Note: the PDK is modified. The flow below ran on ASAP7 with modified .lib files, in which the cells' delays, pin capacitances and power were randomly rescaled. The results are therefore not those of the original ASAP7. The other PDK files (.lef, .gds, wire RC) are unchanged.

File: src/rtl/fifo_pkg.sv
// Shared definitions for the FIFO core and its write-side arbiter.
package fifo_pkg;

  typedef enum logic {
    ST_IDLE  = 1'b0,
    ST_BURST = 1'b1
  } arb_state_t;

  localparam int FIFO_WIDTH = 8;
  localparam int FIFO_DEPTH = 16;

endpackage

File: src/rtl/fifo_wr_arbiter_rr_pick.sv
// Round-robin pick: rotate requests so the slot after 'last' sits at bit 0,
// take the lowest set bit, then rotate the index back.
module rr_pick #(
  parameter int NUM_REQ  = 4,
  parameter int ID_WIDTH = 2
) (
  input  logic [NUM_REQ-1:0]  req,
  input  logic [ID_WIDTH-1:0] last,
  output logic [ID_WIDTH-1:0] winner,
  output logic                valid
);

  // One extra bit so start + index never overflows before the modulo.
  localparam logic [ID_WIDTH:0] N_W = (ID_WIDTH+1)'(NUM_REQ);

  logic [ID_WIDTH:0]  start;
  logic [ID_WIDTH:0]  idx;
  logic [ID_WIDTH:0]  sum;
  logic [NUM_REQ-1:0] rot;

  // Rotate, priority-encode, un-rotate.
  always_comb begin
    start = {1'b0, last} + 1'b1;
    if (start >= N_W) start = '0;
    rot = NUM_REQ'({req, req} >> start);
    idx = '0;
    for (int i = NUM_REQ - 1; i >= 0; i--) begin
      if (rot[i]) idx = (ID_WIDTH+1)'(i);
    end
    sum = idx + start;
    if (sum >= N_W) sum = sum - N_W;
    winner = ID_WIDTH'(sum);
    valid  = |req;
  end

endmodule

File: src/rtl/fifo_wr_arbiter.sv
// Round-robin write arbiter in front of a single FIFO write port.
// One producer owns the port per grant, for up to MAX_BURST words.
module fifo_wr_arbiter
  import fifo_pkg::*;
#(
  parameter int NUM_REQ   = 4,
  parameter int WIDTH     = FIFO_WIDTH,
  parameter int MAX_BURST = 4,
  parameter int ID_WIDTH  = 2
) (
  input  logic                     clk,
  input  logic                     reset,
  input  logic [NUM_REQ-1:0]       req,
  input  logic [NUM_REQ*WIDTH-1:0] req_data,
  output logic [NUM_REQ-1:0]       ack,
  output logic [NUM_REQ-1:0]       gnt,
  output logic                     busy,
  input  logic                     fifo_full,
  output logic                     fifo_wr_en,
  output logic [WIDTH-1:0]         fifo_wr_data
);

  localparam int CNT_W = $clog2(MAX_BURST) + 1;
  localparam logic [CNT_W-1:0] MAX_CNT = CNT_W'(MAX_BURST);

  arb_state_t          state;
  logic [ID_WIDTH-1:0] owner;
  logic [ID_WIDTH-1:0] last;
  logic [CNT_W-1:0]    burst_cnt;
  logic [CNT_W-1:0]    cnt_next;
  logic [ID_WIDTH-1:0] winner;
  logic                pick_valid;
  logic                owner_req;
  logic [WIDTH-1:0]    slices [NUM_REQ];
  logic [WIDTH-1:0]    owner_data;

  rr_pick #(
    .NUM_REQ (NUM_REQ),
    .ID_WIDTH(ID_WIDTH)
  ) u_pick (
    .req   (req),
    .last  (last),
    .winner(winner),
    .valid (pick_valid)
  );

  // Split the packed producer bus and select the owner's request and word.
  always_comb begin
    for (int i = 0; i < NUM_REQ; i++) begin
      slices[i] = req_data[i*WIDTH +: WIDTH];
    end
    owner_req  = req[owner];
    owner_data = slices[owner];
    cnt_next   = burst_cnt + 1'b1;
  end

  // Write port: combinational so a rising full or falling request blocks the write in the same cycle.
  always_comb begin
    busy         = (state == ST_BURST);
    fifo_wr_en   = busy & owner_req & ~fifo_full;
    fifo_wr_data = busy ? owner_data : '0;
    ack          = '0;
    if (fifo_wr_en) ack[owner] = 1'b1;
  end

  // Arbitration FSM; a dropped owner request takes precedence over a full stall.
  always_ff @(posedge clk or negedge reset) begin
    if (!reset) begin
      state     <= ST_IDLE;
      owner     <= '0;
      last      <= ID_WIDTH'(NUM_REQ - 1);
      burst_cnt <= '0;
      gnt       <= '0;
    end else begin
      case (state)
        ST_IDLE: begin
          if (pick_valid) begin
            owner     <= winner;
            gnt       <= NUM_REQ'(1) << winner;
            burst_cnt <= '0;
            state     <= ST_BURST;
          end else begin
            gnt <= '0;
          end
        end
        ST_BURST: begin
          if (!owner_req) begin
            last  <= owner;
            gnt   <= '0;
            state <= ST_IDLE;
          end else if (!fifo_full) begin
            burst_cnt <= cnt_next;
            if (cnt_next == MAX_CNT) begin
              last  <= owner;
              gnt   <= '0;
              state <= ST_IDLE;
            end
          end
        end
        default: begin
          state <= ST_IDLE;
          gnt   <= '0;
        end
      endcase
    end
  end

endmodule

File: config.mk
export PLATFORM = asap7
export DESIGN_NAME = fifo_wr_arbiter
export DESIGN_NICKNAME = d
export VERILOG_FILES = /design/src/rtl/fifo_pkg.sv /design/src/rtl/fifo_wr_arbiter_rr_pick.sv /design/src/rtl/fifo_wr_arbiter.sv
export SDC_FILE = /design/constraint.sdc
export NUM_CORES = 1
export LEC_CHECK = 0
export BC_NLDM_LIB_FILES = /design/modified/asap7sc7p5t_AO_RVT_FF_nldm_211120.lib /design/modified/asap7sc7p5t_INVBUF_RVT_FF_nldm_220122.lib /design/modified/asap7sc7p5t_OA_RVT_FF_nldm_211120.lib /design/modified/asap7sc7p5t_SIMPLE_RVT_FF_nldm_211120.lib /design/modified/asap7sc7p5t_SEQ_RVT_FF_nldm_220123.lib
export BUFFER_PORTS_ARGS = -buffer_cell BUFx4_ASAP7_75t_R
export CORE_ASPECT_RATIO = 0.7
export CORE_UTILIZATION = 41
export CORNER = BC
export DETAILED_ROUTE_END_ITERATION = 12
export GPL_TIMING_DRIVEN = 1
export MAX_ROUTING_LAYER = M5
export PLACE_DENSITY = 0.7
export SLEW_MARGIN = 30
export SYNTH_ARGS = -nofsm -noshare
export SYNTH_HDL_FRONTEND = slang
export SYNTH_SLANG_ARGS = --single-unit
File: constraint.sdc
# times in ps, capacitances in fF
create_clock -name clk -period 230 [get_ports clk]
set_input_delay 34.5 -clock clk [delete_from_list [all_inputs] [get_ports clk]]
set_output_delay 34.5 -clock clk [all_outputs]
set_load 0.5 [all_outputs]
File: asap7_excerpts/config.mk
# Excerpt of asap7/config.mk
# A value set with ?= is a default, which the design's own settings replace.
export DONT_USE_CELLS          = *x1p*_ASAP7* *xp*_ASAP7*
export DONT_USE_CELLS          += SDF* ICG*
export IO_PLACER_H             ?= M4
export IO_PLACER_V             ?= M5
export MIN_ROUTING_LAYER       ?= M2
export MIN_CLK_ROUTING_LAYER   ?= M4
export MAX_ROUTING_LAYER       ?= M7
File: asap7_excerpts/tech.lef
# Excerpt of asap7/lef/asap7_tech_1x_201209.lef
LAYER M1
  TYPE ROUTING ;
  DIRECTION VERTICAL ;
  PITCH 0.036 ;
  WIDTH 0.018 ;
END M1
LAYER M2
  TYPE ROUTING ;
  DIRECTION HORIZONTAL ;
  WIDTH 0.018 ;
  PITCH 0.045 0.036 ;
END M2
LAYER M3
  TYPE ROUTING ;
  DIRECTION VERTICAL ;
  PITCH 0.036 ;
  WIDTH 0.018 ;
END M3
LAYER M4
  TYPE ROUTING ;
  DIRECTION HORIZONTAL ;
  PITCH 0.048 ;
  WIDTH 0.024 ;
END M4
LAYER M5
  TYPE ROUTING ;
  DIRECTION VERTICAL ;
  PITCH 0.048 ;
  WIDTH 0.024 ;
END M5
LAYER M6
  TYPE ROUTING ;
  DIRECTION HORIZONTAL ;
  PITCH 0.064 ;
  WIDTH 0.032 ;
END M6
LAYER M7
  TYPE ROUTING ;
  DIRECTION VERTICAL ;
  PITCH 0.064 ;
  WIDTH 0.032 ;
  TYPE ROUTING ;
  DIRECTION VERTICAL ;
END M7
# Excerpt of asap7/lef/asap7sc7p5t_28_R_1x_220121a.lef
SITE asap7sc7p5t
  CLASS CORE ;
  SIZE 0.054 BY 0.270 ;
END asap7sc7p5t
File: asap7_excerpts/setRC.tcl
# Excerpt of asap7/setRC.tcl
# kohm/um and fF/um, for estimates until the routed wires are extracted.
set_layer_rc -layer M2 -resistance 4.62311E-02 -capacitance 1.84542E-01
set_layer_rc -layer M3 -resistance 3.63251E-02 -capacitance 1.53955E-01
set_layer_rc -layer M4 -resistance 2.03083E-02 -capacitance 1.89434E-01
set_layer_rc -layer M5 -resistance 1.93005E-02 -capacitance 1.71593E-01
set_layer_rc -layer M6 -resistance 1.18619E-02 -capacitance 1.76146E-01
set_layer_rc -layer M7 -resistance 1.25311E-02 -capacitance 1.47030E-01
set_wire_rc -signal -resistance 3.23151E-02 -capacitance 1.73323E-01
set_wire_rc -clock -resistance 5.13971E-02 -capacitance 1.44549E-01
File: asap7_excerpts/modified/cells.lib
/* modified .lib (not the original values) */
/* Excerpt of the modified library that the flow read. Cells: for some kinds of gate, the type with
   the most instances after synthesis of run 1. It also covers part of the worst setup path after
   synthesis of run 1. Some of that path's arcs have their delay table, with only the index points
   near the path's slews and loads. Where several tables fit an arc's edges, the slowest sets its
   delay; tables that set no delay on this path are left out. The other tables are samples, cut to
   their first index points. Units and nominal conditions, the same in each file, are given once.
   Other cells, attributes and tables are omitted. */
/* /design/modified/asap7sc7p5t_AO_RVT_FF_nldm_211120.lib (modified) */
library (asap7sc7p5t_AO_RVT_FF_nldm_211120) {
  delay_model : table_lookup;
  capacitive_load_unit (1,ff);
  leakage_power_unit : "1pW";
  time_unit : "1ps";
  voltage_unit : "1V";
  input_threshold_pct_fall : 50;
  input_threshold_pct_rise : 50;
  nom_voltage : 0.77;
  output_threshold_pct_fall : 50;
  output_threshold_pct_rise : 50;
  slew_lower_threshold_pct_fall : 10;
  slew_lower_threshold_pct_rise : 10;
  slew_upper_threshold_pct_fall : 90;
  slew_upper_threshold_pct_rise : 90;
  lu_table_template (delay_template_7x7_x1) {
    variable_1 : input_net_transition;
    variable_2 : total_output_net_capacitance;
  }
  power_lut_template (power_template_7x7_x1) {
    variable_1 : input_transition_time;
    variable_2 : total_output_net_capacitance;
  }
  cell (AO21x1_ASAP7_75t_R) {
    area : 0.08748;
    leakage_power () {
      value : 104.159;
    }
    pin (Y) {
      direction : output;
      function : "(A1 * A2) + (B)";
      timing () {
        related_pin : "A1";
        timing_sense : positive_unate;
        timing_type : combinational;
        cell_fall (delay_template_7x7_x1) {
          index_1 ("10, 20");
          index_2 ("0.72, 1.44, 2.88");
          values ( \
            "18.2695, 20.8015, 25.1954", \
            "21.606, 24.1587, 28.5609" \
          );
        }
      }
      internal_power () {
        related_pin : "B";
        when : "(!A1 * !A2)";
        rise_power (power_template_7x7_x1) {
          index_1 ("5, 10, 20");
          index_2 ("0.72, 1.44, 2.88");
          values ( \
            "0.0822116, 0.0860792, 0.0894333", \
            "0.0782641, 0.0814466, 0.0849182", \
            "0.0759528, 0.0788377, 0.082504" \
          );
        }
      }
    }
    pin (A1) {
      direction : input;
      capacitance : 0.440206;
      rise_capacitance : 0.440206;
      fall_capacitance : 0.434234;
    }
    pin (A2) {
      direction : input;
      capacitance : 0.450263;
      rise_capacitance : 0.450263;
      fall_capacitance : 0.450141;
    }
    pin (B) {
      direction : input;
      capacitance : 0.450469;
      rise_capacitance : 0.445041;
      fall_capacitance : 0.450469;
    }
  }
}
/* /design/modified/asap7sc7p5t_INVBUF_RVT_FF_nldm_220122.lib (modified) */
library (asap7sc7p5t_INVBUF_RVT_FF_nldm_211120) {
  lu_table_template (delay_template_7x7_x1) {
    variable_1 : input_net_transition;
    variable_2 : total_output_net_capacitance;
  }
  cell (BUFx2_ASAP7_75t_R) {
    area : 0.0729;
    leakage_power () {
      value : 139.166;
    }
    pin (Y) {
      direction : output;
      function : "A";
      timing () {
        related_pin : "A";
        timing_sense : positive_unate;
        timing_type : combinational;
        cell_fall (delay_template_7x7_x1) {
          index_1 ("5, 10, 20");
          index_2 ("2.88, 5.76, 11.52");
          values ( \
            "12.3283, 15.3426, 20.8268", \
            "13.6236, 16.6147, 22.0972", \
            "16.0997, 19.093, 24.5421" \
          );
        }
      }
    }
    pin (A) {
      direction : input;
      capacitance : 0.432782;
      rise_capacitance : 0.432782;
      fall_capacitance : 0.43253;
    }
  }
  cell (INVx1_ASAP7_75t_R) {
    area : 0.04374;
    leakage_power () {
      value : 25.4406;
    }
    pin (Y) {
      direction : output;
      function : "!A";
      timing () {
        related_pin : "A";
        timing_sense : negative_unate;
        timing_type : combinational;
        cell_fall (delay_template_7x7_x1) {
          index_1 ("5, 10, 20");
          index_2 ("0.72, 1.44, 2.88");
          values ( \
            "4.8813, 6.63394, 10.1185", \
            "6.14685, 8.25418, 11.8245", \
            "7.73906, 10.5666, 14.9333" \
          );
        }
      }
    }
    pin (A) {
      direction : input;
      capacitance : 0.717902;
      rise_capacitance : 0.717862;
      fall_capacitance : 0.717902;
    }
  }
}
/* /design/modified/asap7sc7p5t_OA_RVT_FF_nldm_211120.lib (modified) */
library (asap7sc7p5t_OA_RVT_FF_nldm_211120) {
  lu_table_template (delay_template_7x7_x1) {
    variable_1 : input_net_transition;
    variable_2 : total_output_net_capacitance;
  }
  cell (OA211x2_ASAP7_75t_R) {
    area : 0.11664;
    leakage_power () {
      value : 93.3895;
    }
    pin (Y) {
      direction : output;
      function : "(A1 * B * C) + (A2 * B * C)";
      timing () {
        related_pin : "B";
        timing_sense : positive_unate;
        timing_type : combinational;
        when : "(A1 * A2 * C)";
        cell_fall (delay_template_7x7_x1) {
          index_1 ("5, 10");
          index_2 ("1.44, 2.88, 5.76");
          values ( \
            "28.6394, 31.8638, 36.9856", \
            "30.413, 33.6337, 38.7673" \
          );
        }
      }
    }
    pin (A1) {
      direction : input;
      capacitance : 0.551989;
      rise_capacitance : 0.547372;
      fall_capacitance : 0.551989;
    }
    pin (A2) {
      direction : input;
      capacitance : 0.581827;
      rise_capacitance : 0.581468;
      fall_capacitance : 0.581827;
    }
    pin (B) {
      direction : input;
      capacitance : 0.445757;
      rise_capacitance : 0.445757;
      fall_capacitance : 0.438897;
    }
    pin (C) {
      direction : input;
      capacitance : 0.456206;
      rise_capacitance : 0.456206;
      fall_capacitance : 0.447925;
    }
  }
}
/* /design/modified/asap7sc7p5t_SIMPLE_RVT_FF_nldm_211120.lib (modified) */
library (asap7sc7p5t_SIMPLE_RVT_FF_nldm_250407) {
  lu_table_template (delay_template_7x7) {
    variable_1 : input_net_transition;
    variable_2 : total_output_net_capacitance;
  }
  power_lut_template (power_template_7x7) {
    variable_1 : input_transition_time;
    variable_2 : total_output_net_capacitance;
  }
  cell (AND2x2_ASAP7_75t_R) {
    area : 0.08748;
    cell_leakage_power : 119.72;
    leakage_power () {
      value : 119.72;
    }
    pin (Y) {
      direction : output;
      function : "(A * B)";
      timing () {
        related_pin : "A";
        timing_sense : positive_unate;
        timing_type : combinational;
        cell_rise (delay_template_7x7) {
          index_1 ("5, 10");
          index_2 ("1.44, 2.88");
          values ( \
            "15.8326, 18.5436", \
            "16.8894, 19.5978" \
          );
        }
      }
      internal_power () {
        related_pin : "B";
        rise_power (power_template_7x7) {
          index_1 ("5, 10");
          index_2 ("1.44, 2.88, 5.76");
          values ( \
            "0.612122, 0.632563, 0.652238", \
            "0.602867, 0.620734, 0.642399" \
          );
        }
      }
    }
    pin (A) {
      direction : input;
      capacitance : 0.480698;
      rise_capacitance : 0.480698;
      fall_capacitance : 0.471101;
    }
    pin (B) {
      direction : input;
      capacitance : 0.490459;
      rise_capacitance : 0.489718;
      fall_capacitance : 0.490459;
    }
  }
  cell (NAND2x1_ASAP7_75t_R) {
    area : 0.08748;
    cell_leakage_power : 54.0369;
    leakage_power () {
      value : 54.0369;
    }
    pin (Y) {
      direction : output;
      function : "(!A) + (!B)";
      timing () {
        related_pin : "A";
        timing_sense : negative_unate;
        timing_type : combinational;
        cell_rise (delay_template_7x7) {
          index_1 ("5, 10, 20");
          index_2 ("0.72, 1.44");
          values ( \
            "6.20395, 7.80576", \
            "7.51518, 9.12656", \
            "9.83544, 11.7527" \
          );
        }
      }
    }
    pin (A) {
      direction : input;
      capacitance : 0.755286;
      rise_capacitance : 0.755286;
      fall_capacitance : 0.731717;
    }
    pin (B) {
      direction : input;
      capacitance : 0.756385;
      rise_capacitance : 0.755258;
      fall_capacitance : 0.756385;
    }
  }
  cell (NOR2x1_ASAP7_75t_R) {
    area : 0.08748;
    cell_leakage_power : 41.7443;
    leakage_power () {
      value : 41.7443;
    }
    pin (Y) {
      direction : output;
      function : "(!A * !B)";
      timing () {
        related_pin : "A";
        timing_sense : negative_unate;
        timing_type : combinational;
        cell_rise (delay_template_7x7) {
          index_1 ("5, 10");
          index_2 ("0.72, 1.44");
          values ( \
            "8.30596, 10.6185", \
            "9.79789, 12.1842" \
          );
        }
      }
    }
    pin (A) {
      direction : input;
      capacitance : 1.11123;
      rise_capacitance : 1.07381;
      fall_capacitance : 1.11123;
    }
    pin (B) {
      direction : input;
      capacitance : 1.12627;
      rise_capacitance : 1.12627;
      fall_capacitance : 1.12427;
    }
  }
  cell (OR2x2_ASAP7_75t_R) {
    area : 0.08748;
    cell_leakage_power : 99.3231;
    leakage_power () {
      value : 99.3231;
    }
    pin (Y) {
      direction : output;
      function : "(A) + (B)";
      timing () {
        related_pin : "B";
        timing_sense : positive_unate;
        timing_type : combinational;
        cell_fall (delay_template_7x7) {
          index_1 ("5, 10");
          index_2 ("1.44, 2.88");
          values ( \
            "19.3078, 22.22", \
            "21.0817, 23.9991" \
          );
        }
      }
    }
    pin (A) {
      direction : input;
      capacitance : 0.499484;
      rise_capacitance : 0.488515;
      fall_capacitance : 0.499484;
    }
    pin (B) {
      direction : input;
      capacitance : 0.497677;
      rise_capacitance : 0.497677;
      fall_capacitance : 0.49718;
    }
  }
  cell (TIEHIx1_ASAP7_75t_R) {
    area : 0.04374;
    cell_leakage_power : 1.107;
    leakage_power () {
      value : 1.107;
    }
    pin (H) {
      direction : output;
      function : "1";
    }
  }
  cell (XNOR2x2_ASAP7_75t_R) {
    area : 0.16038;
    cell_leakage_power : 137.385;
    leakage_power () {
      value : 137.385;
    }
    pin (Y) {
      direction : output;
      function : "(A * B) + (!A * !B)";
      timing () {
        related_pin : "A";
        timing_sense : non_unate;
        timing_type : combinational;
        cell_rise (delay_template_7x7) {
          index_1 ("5, 10, 20");
          index_2 ("1.44, 2.88, 5.76");
          values ( \
            "24.2603, 26.9132, 31.676", \
            "25.6121, 28.2713, 33.0293", \
            "27.9781, 30.6339, 35.4042" \
          );
        }
      }
    }
    pin (A) {
      direction : input;
      capacitance : 0.85497;
      rise_capacitance : 0.849906;
      fall_capacitance : 0.85497;
    }
    pin (B) {
      direction : input;
      capacitance : 0.801329;
      rise_capacitance : 0.801329;
      fall_capacitance : 0.725391;
    }
  }
}
/* /design/modified/asap7sc7p5t_SEQ_RVT_FF_nldm_220123.lib (modified) */
library (asap7sc7p5t_SEQ_RVT_FF_nldm_220123) {
  lu_table_template (delay_template_7x7) {
    variable_1 : input_net_transition;
    variable_2 : total_output_net_capacitance;
  }
  power_lut_template (passive_power_template_7x1) {
    variable_1 : input_transition_time;
  }
  cell (DFFASRHQNx1_ASAP7_75t_R) {
    area : 0.37908;
    leakage_power () {
      value : 286.006;
    }
    pin (QN) {
      direction : output;
      function : "IQN";
      timing () {
        related_pin : "CLK";
        timing_sense : non_unate;
        timing_type : rising_edge;
        cell_rise (delay_template_7x7) {
          index_1 ("5, 10");
          index_2 ("2.88, 5.76");
          values ( \
            "32.8768, 39.7482", \
            "33.9617, 40.8317" \
          );
        }
      }
    }
    pin (CLK) {
      direction : input;
      capacitance : 0.422648;
      rise_capacitance : 0.422648;
      fall_capacitance : 0.422485;
      internal_power () {
        when : "(!D * !RESETN * !SETN * !QN)";
        rise_power (passive_power_template_7x1) {
          index_1 ("5, 10");
          values ( \
            "0.277635, 0.273618" \
          );
        }
      }
    }
    pin (D) {
      direction : input;
      capacitance : 0.52368;
      rise_capacitance : 0.52368;
      fall_capacitance : 0.521229;
    }
    pin (RESETN) {
      direction : input;
      capacitance : 0.674444;
      rise_capacitance : 0.674444;
      fall_capacitance : 0.672255;
    }
    pin (SETN) {
      direction : input;
      capacitance : 0.978146;
      rise_capacitance : 0.976172;
      fall_capacitance : 0.978146;
    }
    ff (IQN,IQNN) {
      clear : "!SETN";
      clocked_on : "CLK";
      next_state : "!D";
      preset : "!RESETN";
    }
  }
}
# results with the modified .lib
# Word level (Yosys, flattened, before mapping)
# Index checks and enable logic that the tools add are counted.
# totals
ff_bits,12
input_bits,39
output_inout_bits,18
word_cells,67
# classes
add_sub_neg,4
order_cmp,5
n_eq_ne,8
n_shift,2
mux,32
n_bitwise,5
reduce_logical,6
# op_table
operator,count
$mux 8,3
$mux 4,5
$bmux 8 s2,1
$mux 2,8
$mux 3,4
$ge 3x3->1 const B,3
$pmux 4 s2,1
$shr 8x3->4,1
$mux 1,6
$ne 2x2->1 const B,3
$pmux 3 s2,1
$reduce_and 3->1,2
$ne 2x1->1 const B,2
$reduce_and 2->1,2
$reduce_or 4->1,1
$shl 1x2->4 const A,1
$add 2x1->3 const B,1
$add 2x3->3,1
$add 3x1->3 const B,1
$eq 3x3->1 const B,1
$lt 2x3->1 const B,1
$ne 3x2->1 const B,1
$ne 3x3->1 const B,1
$not 2->3,1
8 further kinds,10

# Longest topological paths before layout
# Gate-level depths: netlist of run 1.
# depth
depth_word,14
ltp_mapped,7
mapped_depth_nobuf,5

# Cells and area by module
# Synthesis of run 1 repeated with hierarchy kept, for this count alone.
# hier_totals
hier_cells,152
hier_area_um2,16.694
# modules_own_cells
mod,instances,cells_per_inst,area_per_inst_um2,seq_area_each_um2
fifo_wr_arbiter,1,133,14.857,4.549
rr_pick,1,19,1.837,0.000

# Worst setup path after synthesis of run 1
# OpenSTA, ideal clock, no wires.
# synth_timing
kind,register -> output
start,register owner[1]
end,output port fifo_wr_data[0]
t_arrival_ps,137.1
t_required_ps,195.5
slack_ps,58.4
stages_incl_launch_ff,7
n_path_buf,2
path_cell_list,DFFASRHQNx1 -> BUFx2 -> INVx1 -> BUFx2 -> AO21x1 -> OR2x2 -> OA211x2
# synth_via
elab_chain_cells,5
# synth_lines
item,line_no,text
"start, declared",fifo_wr_arbiter.sv:27,logic [ID_WIDTH-1:0] owner;
"start signal, assigned",fifo_wr_arbiter.sv:78,owner <= winner;
$not 2->3 (implied by the code),fifo_wr_arbiter.sv:53,owner_data = slices[owner];
$bmux 8 s2,fifo_wr_arbiter.sv:53,
$mux 8 (implied by the code) (2 in series),fifo_wr_arbiter.sv:53,
$mux 8,fifo_wr_arbiter.sv:61,fifo_wr_data = busy ? owner_data : '0;
"end, declared",fifo_wr_arbiter.sv:20,output logic [WIDTH-1:0] fifo_wr_data
# No other way between the ends. The select of a mux whose other input is x is not followed.

# Worst setup path in the final report of run 1
# layout_timing
start,register owner[1]
end,output port fifo_wr_data[3]
# Same word-level chain as after synthesis.

# Cells and area after synthesis of run 1, for the excerpt's cell types
# synth_cell_usage
lib_cell,count,total_area_um2
AO21x1,21,1.837
AND2x2,19,1.662
INVx1,18,0.787
DFFASRHQNx1,12,4.549
OA211x2,11,1.283
OR2x2,11,0.962
BUFx2,10,0.729
NOR2x1,5,0.437
NAND2x1,4,0.350
XNOR2x2,1,0.160
TIEHIx1,1,0.044
types not in the excerpt (15),42,4.797
all cells,155,17.598

# Slew, load and delay along the worst setup path after synthesis of run 1
# OpenSTA, ideal clock, no wires.
# synth_launch
kind,register -> output
launch_clock_arrival_ps,0.0
# synth_path_arcs
lib_cell,pins,edges,input_transition_ps,output_load_fF,cell_delay_ps
DFFASRHQNx1,CLK->QN,rise->rise,0.0,3.75,33.9
BUFx2,A->Y,rise->rise,23.0,5.00,18.2
INVx1,A->Y,rise->fall,14.3,0.87,7.3
BUFx2,A->Y,fall->fall,8.4,4.34,14.7
AO21x1,A1->Y,fall->fall,11.0,0.50,17.8
OR2x2,B->Y,fall->fall,7.2,0.44,18.0
OA211x2,B->Y,fall->fall,6.7,0.50,27.1
# synth_capture
t_arrival_ps,137.1
t_required_ps,195.5
slack_ps,58.4

# results with the modified .lib
==> impl_metrics.ini, run 1 <==
[status]
outcome = completed

[logic_synthesis]
netlist_area_um2 = 17.6
synth.most_common_cell = AO21x1
synth-seq-cells = 12
synth_ff_type = DFFASRHQNx1
yosysUniqueCellTypes = 26
synth_top_cell_by_area = DFFASRHQNx1
ys_warn_count = 1
synth_area_leaders = DFFASRHQNx1, AO21x1, AND2x2, OA211x2, OR2x2
async_flop_share_pct = 100
ys_seq_area_share_pct = 25.8
avgSynthCellArea_um2 = 0.114
yosys.area.top_type_share_pct = 25.8
syn-instance-count = 155
synth_commonest_cells = AO21x1, AND2x2, INVx1

[cts]
cts-buffers-inserted = 3
cts_tree = built
insertion_delay_ps = 23
cts_root_buffer = BUFx2
clkSlewWorstSetupHoldPaths_ps = 12
clkSinkCount = 12
cts-htree-levels = 1
cts_buffer_depth = 2
cts_hold_buf = 0

[timing]
tightest_slew_ps = 58.8
max_freq_mhz = 4550
finalCritPeriodShare_pct = 95.6
setup_tns_ps = 0
hold_viol = 0
skew_ps = 1.44
slew_headroom_pct = 81.6
finalSetupViolCount = 0
finalMaxSlewViolations = 0
rsz0062_at_grt = no
period_needed_ps = 220
setup_ws_ps = 10.2

[worst_setup_path]
critPathLaunchType = flip-flop
crit_buf_inv = 2
cp_max_fo = 18
crit_type = flip-flop to output pin
required_ps = 196
setup.worst_path.end_class = output pin
max_stage_delay_ps = 41
critical_path.cell_chain = BUFx3 > AND2x2 > AO21x1 > OR2x2 > OA211x2 > BUFx4
arrival_ps = 185
critPathSlowestCell = DFFASRHQNx1
crit_family = compound AO/OA/AOI/OAI gates

[grt]
grt_usage_pct = 9.31
grt_pass1_wl_um = 681
grt_pass1_vias = 1512
grt_max_degree = 21
overflow = 0

[placed_design]
place_ws_ps = 25.7
gp_congestion = 0.596
dp_hpwl_um = 354
port_buffers = 56
post-place-cells = 250
post_dp_cell_area_um2 = 23.9

[final_layout]
diodes = 0
nNetsFinal = 254
fillers = 254
drive_above_1_share_pct = 54.2
final_cell_area_um2 = 24.3
layout.cells.non_filler = 254
area_growth_pct = 38.0

[floorplanning]
core_area_um2 = 42.0
fp.dieH_um = 7.48
io_pins = 57
initial_core_util_pct = 41.9
fp-row-count = 20
die_area_um2 = 73.5
die_w_um = 9.83

[routing]
postRouteAntennaNets = 0
drc_errors = 0
routed_via_density = 6.22
finalWirelength_um = 420
drt_first_pass_iters = 2
vias = 1581
drt_iter0_drc = 37
wl_per_cell_um = 1.65

[pwr]
power_per_cell_area_nw_per_um2 = 26900
worst_ir_drop_vdd_v = 0.00645
p_leak_nw = 18.6
fin_total_pwr_mw = 0.655

[run]
cap_violations = 0

[hold_path]
hold_class = input port to async pin
-- path summary, 6_finish.rpt --
kind | from | end | slack (ps) | cells after the start
min in group clk | gnt[3] | gnt[3] | 30 | 1
max in group asynchronous | reset | last[1] | 201 | 1
worst min register to register | gnt[3] | gnt[3] | 30 | 1
worst max-delay path | owner[1] | fifo_wr_data[3] | 10 | 6
worst max register to register | owner[0] | gnt[0] | 51 | 5
worst min-delay path | reset | burst_cnt[2] | 13 | 1
-- cells in the final DEF, fill, tap and decap left out --
cell,Yosys,final
NOR2x1,5,5
TIEHIx1,1,12
OA211x2,11,11
OR3x1,3,3
BUFx2,10,3
XNOR2x2,1,1
AO33x2,1,1
AOI21x1,5,5
BUFx4,0,56
BUFx4f,0,1
OR3x2,2,2
AO221x1,4,4
NOR3x2,1,1
OAI21x1,4,4
NAND2x2,1,1
AO21x1,21,21
OA21x2,4,4
NAND2x1,4,4
INVx1,18,17
AND2x2,19,19
BUFx3,3,3
OAI22x1,2,2
INVx2,1,2
OR2x2,11,11
OR4x1,1,1
DFFASRHQNx1,12,12
AND3x1,8,8
-- worst reg2reg max path: stages, from the launching register on --
cell	delay (ps)
DFFASRHQNx1	38
INVx1	11
OA211x2	39
OR4x1	52
NOR2x1	15
AO21x1	15
-- sequential cells by signal (all words and copies together) (netlist names) --
| signal | count |
|---|---|
| owner | 2 |
| busy | 1 |
| last | 2 |
| burst_cnt | 3 |
| gnt | 4 |
-- where the power goes --
| part | switching, mW | leakage [nW] | internal [mW] |
|---|---|---|---|
| Clock | 0.0239 | 0.348 | 0.0196 |
| Sequential | 0.0475 | 2.02 | 0.105 |
| Combinational | 0.210 | 16.2 | 0.249 |
| Total | 0.281 | 18.6 | 0.374 |
-- what timing repair did --
action | in CTS | in global routing
setup buffers | 0 | 0
resized for setup | 1 | 0
setup endpoints to repair | 1 | 0
-- layer usage --
layer | vias up | track usage, % | wire length, µm
M1 | 626 | - | -
M2 | 806 | 15.4 | 148
M3 | 98 | 12.2 | 188
M4 | 51 | 3.57 | 41
M5 | 0 | 4.27 | 41
M6 | 0 | - | 0
M7 | - | - | 0
-- kinds of logic (layout without fill, tap and decap cells) --
group	count (synthesis)	after routing	synth area share (%)
AO/OA/AOI/OAI	52	52	31.8
buffers and inverters	34	82	12.1
AND/OR/NAND/NOR	55	55	29.1
flip-flops	12	12	25.8
XOR/XNOR	1	1	0.911
other	1	12	0.249
-- through the flow --
stage | util, % | hold slack, ps
after floorplan | - | 16.2
after global placement | 57.0 | 29.8
after detailed placement | 57.0 | 30.2
after CTS | 57.8 | 12.9
after global routing | 57.8 | 11.9
final | 57.8 | 12.7
-- cell type report --
type	instances	area, µm²	area share (%)
clock buffer	4	0.335	1.38
tap	40	1.17	4.80
sequential	12	4.55	18.7
timing repair buffer	59	5.98	24.6
tie	12	0.525	2.16
inverter	19	0.860	3.54
multi-input combinational	108	10.9	44.8
No activity file was read; power rests on OpenSTA's default activity.
==> run 2: changes to the inputs <==
--- a/config.mk
+++ b/config.mk
@@ -6,14 +6,14 @@
 export NUM_CORES = 1
 export LEC_CHECK = 0
 export BC_NLDM_LIB_FILES = /design/modified/asap7sc7p5t_AO_RVT_FF_nldm_211120.lib /design/modified/asap7sc7p5t_INVBUF_RVT_FF_nldm_220122.lib /design/modified/asap7sc7p5t_OA_RVT_FF_nldm_211120.lib /design/modified/asap7sc7p5t_SIMPLE_RVT_FF_nldm_211120.lib /design/modified/asap7sc7p5t_SEQ_RVT_FF_nldm_220123.lib
-export BUFFER_PORTS_ARGS = -buffer_cell BUFx4_ASAP7_75t_R
+export CAP_MARGIN = 25
 export CORE_ASPECT_RATIO = 0.7
 export CORE_UTILIZATION = 41
 export CORNER = BC
 export DETAILED_ROUTE_END_ITERATION = 12
+export DONT_BUFFER_PORTS = 1
 export GPL_TIMING_DRIVEN = 1
 export MAX_ROUTING_LAYER = M5
-export PLACE_DENSITY = 0.7
 export SLEW_MARGIN = 30
 export SYNTH_ARGS = -nofsm -noshare
 export SYNTH_HDL_FRONTEND = slang
# results with the modified .lib
==> run 2 against run 1 <==
Effect of this change: combinational power decreased by 21%; final cell count decreased by 22%; power decreased by 15%; sequential power increased by 3%; highest routed layer unchanged; cell area decreased by 24%; largest power group unchanged; via count decreased by 10%.
==> impl_metrics.ini, run 2 (same netlist as run 1, synthesis figures left out) <==
[timing]
setup_ws_ps = 25.7
slew_headroom_pct = 81.4
hold_viol = 0
tightest_slew_ps = 59.6
skew_ps = 1.00
finalMaxSlewViolations = 0
setup_tns_ps = 0
finalHoldWorstSlack_ps = 14.1
rsz0062_at_grt = no
finalSetupViolCount = 0
max_freq_mhz = 4890
period_needed_ps = 204
finalCritPeriodShare_pct = 88.8

[placed_design]
port_buffers = 0
post_dp_cell_area_um2 = 18.2
post-place-cells = 194
place_ws_ps = 41.4
dp_hpwl_um = 311
gp_congestion = 0.572

[final_layout]
layout.cells.non_filler = 198
fillers = 247
largest_reg_flops = 4
drive_above_1_share_pct = 37.3
seq_area_um2 = 4.55
nNetsFinal = 199
regMostFlops = gnt
top_regs = gnt: 4 flops, burst_cnt: 3 flops
diodes = 0
area_growth_pct = 5.22
final_common_cell = AO21x1
multi_input_area_um2 = 10.9
mostFrequentLayoutCells = AO21x1, AND2x2, INVx1
final_cell_area_um2 = 18.5

[worst_setup_path]
required_ps = 196
cp_max_fo = 17
critical_path.cell_chain = BUFx3 > AND2x2 > AO21x1 > OR2x2 > OA211x2
crit_type = flip-flop to output pin
crit_family = compound AO/OA/AOI/OAI gates
crit_buf_inv = 1
setup.worst_path.end_class = output pin
critPathSlowestCell = DFFASRHQNx1
critPathLaunchType = flip-flop
max_stage_delay_ps = 41
arrival_ps = 170

[routing]
wl_m4_um = 43
routed_via_density = 7.17
finalWirelength_um = 377
wl_per_cell_um = 1.90
vias = 1420
wirelength_m2_um = 138
postRouteAntennaNets = 0
drc_errors = 0
drt_first_pass_iters = 2
drt_iter0_drc = 32
wl_m3_um = 153

[cts]
cts-buffers-inserted = 3
clkSinkCount = 12
cts_tree = built
cts_resized = 0
cts_hold_buf = 1
cts_root_buffer = BUFx2
insertion_delay_ps = 22
postCtsSetupRepairBufs = 0
cts_buffer_depth = 2
cts-htree-levels = 1
clkSlewWorstSetupHoldPaths_ps = 11

[floorplanning]
die_w_um = 9.83
fp.dieH_um = 7.48
initial_core_util_pct = 41.9
io_pins = 57
die_area_um2 = 73.5
core_area_um2 = 42.0
fp-row-count = 20

[grt]
grt_max_degree = 18
grt_usage_pct = 8.04
grt_pass1_vias = 1347
overflow = 0
grt_pass1_wl_um = 589

[pwr]
power_frac_comb_pct = 65.5
switching_share_pct = 46.8
seq_power_share_pct = 28.4
worst_ir_drop_vdd_v = 0.00573
power.net_switching_mw = 0.260
power_per_cell_area_nw_per_um2 = 30000
pwr-share-clk_pct = 6.1
p_leak_nw = 11.5
p_int_mw = 0.296

[hold_path]
hold_class = input port to async pin

[run]
cap_violations = 0

[status]
outcome = completed
==> run 2: cell count changes in the layout (fill, tap and decap cells not counted), sizes merged <==
cell | previous run | this run
BUF | 63 | 7
==> run 2: path summary, 6_finish.rpt <==
kind,depth (start not counted),startpoint,slack (ps),to
setup / recovery,5,owner[1],26,fifo_wr_data[5]
setup reg to reg,5,owner[0],41,gnt[2]
min in group clk,2,req[0],22,busy
max in group asynchronous,1,reset,200,last[0]
hold reg to reg,1,gnt[3],30,gnt[3]
hold / removal,1,reset,14,gnt[1]
==> run 2: per-layer routing <==
metal,vias to the layer above,track usage [%],part of all wire (%)
M6,0,-,0
M3,130,9.97,41
M1,515,-,-
M5,0,4.61,11
M4,56,3.29,11
M7,-,-,0
M2,719,13.0,37
==> run 2: worst register-to-register path: stages (launching register included) <==
cell and delay [ps]:
DFFASRHQNx1 46, INVx1 13, OA211x2 40, OR4x1 52
NOR2x1 14, AO21x1 16
==> run 2: area by class of cell <==
type                       count  area share (%)
multi-input combinational    108            58.7
tap                           40            6.30
sequential                    12            24.6
tie                           12            2.83
timing repair buffer           4            1.81
inverter                      19            4.57
clock buffer                   3            1.18
==> run 2: power by group through the flow <==
stage / Combinational (mW) / Clock (mW) / Sequential [mW]
6_report: 0.364 / 0.0339 / 0.158
5_1_grt: 0.384 / 0.0372 / 0.162
4_1_cts: 0.366 / 0.0345 / 0.158
3_5_place_dp: 0.363 / 0 / 0.160
3_3_place_gp: 0.360 / 0 / 0.158
2_1_floorplan: 0.375 / 0 / 0.130
==> run 2: per-stage QoR <==
step	utilization, %	total power [mW]
detailed placement	43.4	0.523
finish	44.1	0.555
global route	44.1	0.583
global placement	43.4	0.517
CTS	44.1	0.559
floorplan	-	0.505
==> run 3: changes to the inputs <==
--- a/config.mk
+++ b/config.mk
@@ -14,6 +14,7 @@
 export DONT_BUFFER_PORTS = 1
 export GPL_TIMING_DRIVEN = 1
 export MAX_ROUTING_LAYER = M5
+export RECOVER_POWER = 100
 export SLEW_MARGIN = 30
 export SYNTH_ARGS = -nofsm -noshare
 export SYNTH_HDL_FRONTEND = slang
# results with the modified .lib
==> run 3 against run 2 <==
Effect of this change: critical path type unchanged; clock-buffer cell count stayed put; register-to-register slack worse by 2 ps; global-route usage stayed put; final cell count did not move; largest power group unchanged; power shrank 0.17%.
==> impl_metrics.ini, run 3 (same netlist as run 1, synthesis figures left out) <==
[status]
outcome = completed

[timing]
finalMaxSlewViolations = 0
finalSetupViolCount = 0
slew_headroom_pct = 81.4
period_needed_ps = 210
finalCritPeriodShare_pct = 91.2
skew_ps = 1.00
setup_ws_ps = 20.3
tightest_slew_ps = 59.6
rsz0062_at_grt = no
finalHoldWorstSlack_ps = 14.1
setup_tns_ps = 0
hold_viol = 0
max_freq_mhz = 4770

[routing]
finalWirelength_um = 377
wl_per_cell_um = 1.90
postRouteAntennaNets = 0
drt_iter0_drc = 32
drc_errors = 0
drt_first_pass_iters = 2
routed_via_density = 7.17
vias = 1420

[cts]
cts_root_buffer = BUFx2
clkSinkCount = 12
postCtsSetupRepairBufs = 0
cts_hold_buf = 1
insertion_delay_ps = 22
clkSlewWorstSetupHoldPaths_ps = 11
cts_tree = built
cts_resized = 0
cts-htree-levels = 1
cts-buffers-inserted = 3
cts_buffer_depth = 2

[placed_design]
gp_congestion = 0.572
place_ws_ps = 41.4
port_buffers = 0
dp_hpwl_um = 311

[final_layout]
seq_area_um2 = 4.55
regMostFlops = gnt
multi_input_area_um2 = 10.9
final_common_cell = AO21x1
diodes = 0
fin_util_pct = 44.1
area_growth_pct = 5.14
fillers = 245
drive_above_1_share_pct = 37.3
largest_reg_flops = 4
mostFrequentLayoutCells = AO21x1, AND2x2, INVx1
top_regs = gnt: 4 flops, burst_cnt: 3 flops
nNetsFinal = 199

[pwr]
power_per_cell_area_nw_per_um2 = 30000
fin_total_pwr_mw = 0.554
worst_ir_drop_vdd_v = 0.00573
p_leak_nw = 11.5

[floorplanning]
die_w_um = 9.83
fp-row-count = 20
io_pins = 57
die_area_um2 = 73.5
initial_core_util_pct = 41.9
fp.dieH_um = 7.48
core_area_um2 = 42.0

[grt]
grt_pass1_wl_um = 589
overflow = 0
grt_max_degree = 18
grt_usage_pct = 8.04
grt_pass1_vias = 1347

[worst_setup_path]
cp_max_fo = 17
max_stage_delay_ps = 40
worstReg2RegStart = owner[1]
critPathLaunchType = flip-flop
arrival_ps = 175
setup.worst_path.end_class = output pin
r2r_slack_ps = 38
critical_path.cell_chain = BUFx2 > AND2x2 > AO21x1 > OR2x2 > OA211x2
required_ps = 196
critPathSlowestCell = DFFASRHQNx1
crit_start = owner[1]
crit_type = flip-flop to output pin

[hold_path]
hold_class = input port to async pin

[run]
cap_violations = 0
## run 3: cell types whose count changed in the layout (fill, tap and decap cells not counted)
cell   before  now
BUFx2       4    5
BUFx3       3    2
## run 3: metal layers
metal  wire (µm)  vias to the layer above  global-route usage (%)
M1             -                      515                       -
M2           138                      719                    13.0
M3           153                      130                    9.97
M4            43                       56                    3.29
M5            42                        0                    4.61
M6             0                        0                       -
M7             0                        -                       -
## run 3: power breakdown
part / internal, mW / switching [mW] / leakage, nW
Combinational: 0.177 / 0.186 / 9.24
Sequential: 0.105 / 0.0524 / 2.02
Clock: 0.0124 / 0.0215 / 0.209
## run 3: worst paths after layout
check,depth (start not counted),endpoint
worst max-delay path,5,fifo_wr_data[5]
worst min-delay path,1,gnt[1]
worst max register to register,5,gnt[2]
worst min register to register,1,gnt[3]
max in group asynchronous,1,last[0]
min in group clk,2,busy
## run 3: final cells by class
cell class / instances / share of cell area, %
multi-input cells: 108 / 58.8
flip-flops and latches: 12 / 24.6
well taps: 40 / 6.30
inverters: 19 / 4.57
tie cells: 12 / 2.84
repair buffers: 4 / 1.73
clock buffers: 3 / 1.18
## run 3: through the flow
step / cells / area (µm²)
final: 198 / 18.5
after global placement: 194 / 18.2
after detailed placement: 194 / 18.2
after floorplan: 166 / 18.1
after CTS: 198 / 18.5
after global routing: 198 / 18.5
## run 3: critical path: cells and delay by family, from the launching register on
family	cells	cell delay, ps
AO/OA/AOI/OAI	2	46
AND/OR/NAND/NOR	2	40
flip-flops	1	40
buffers and inverters	1	24
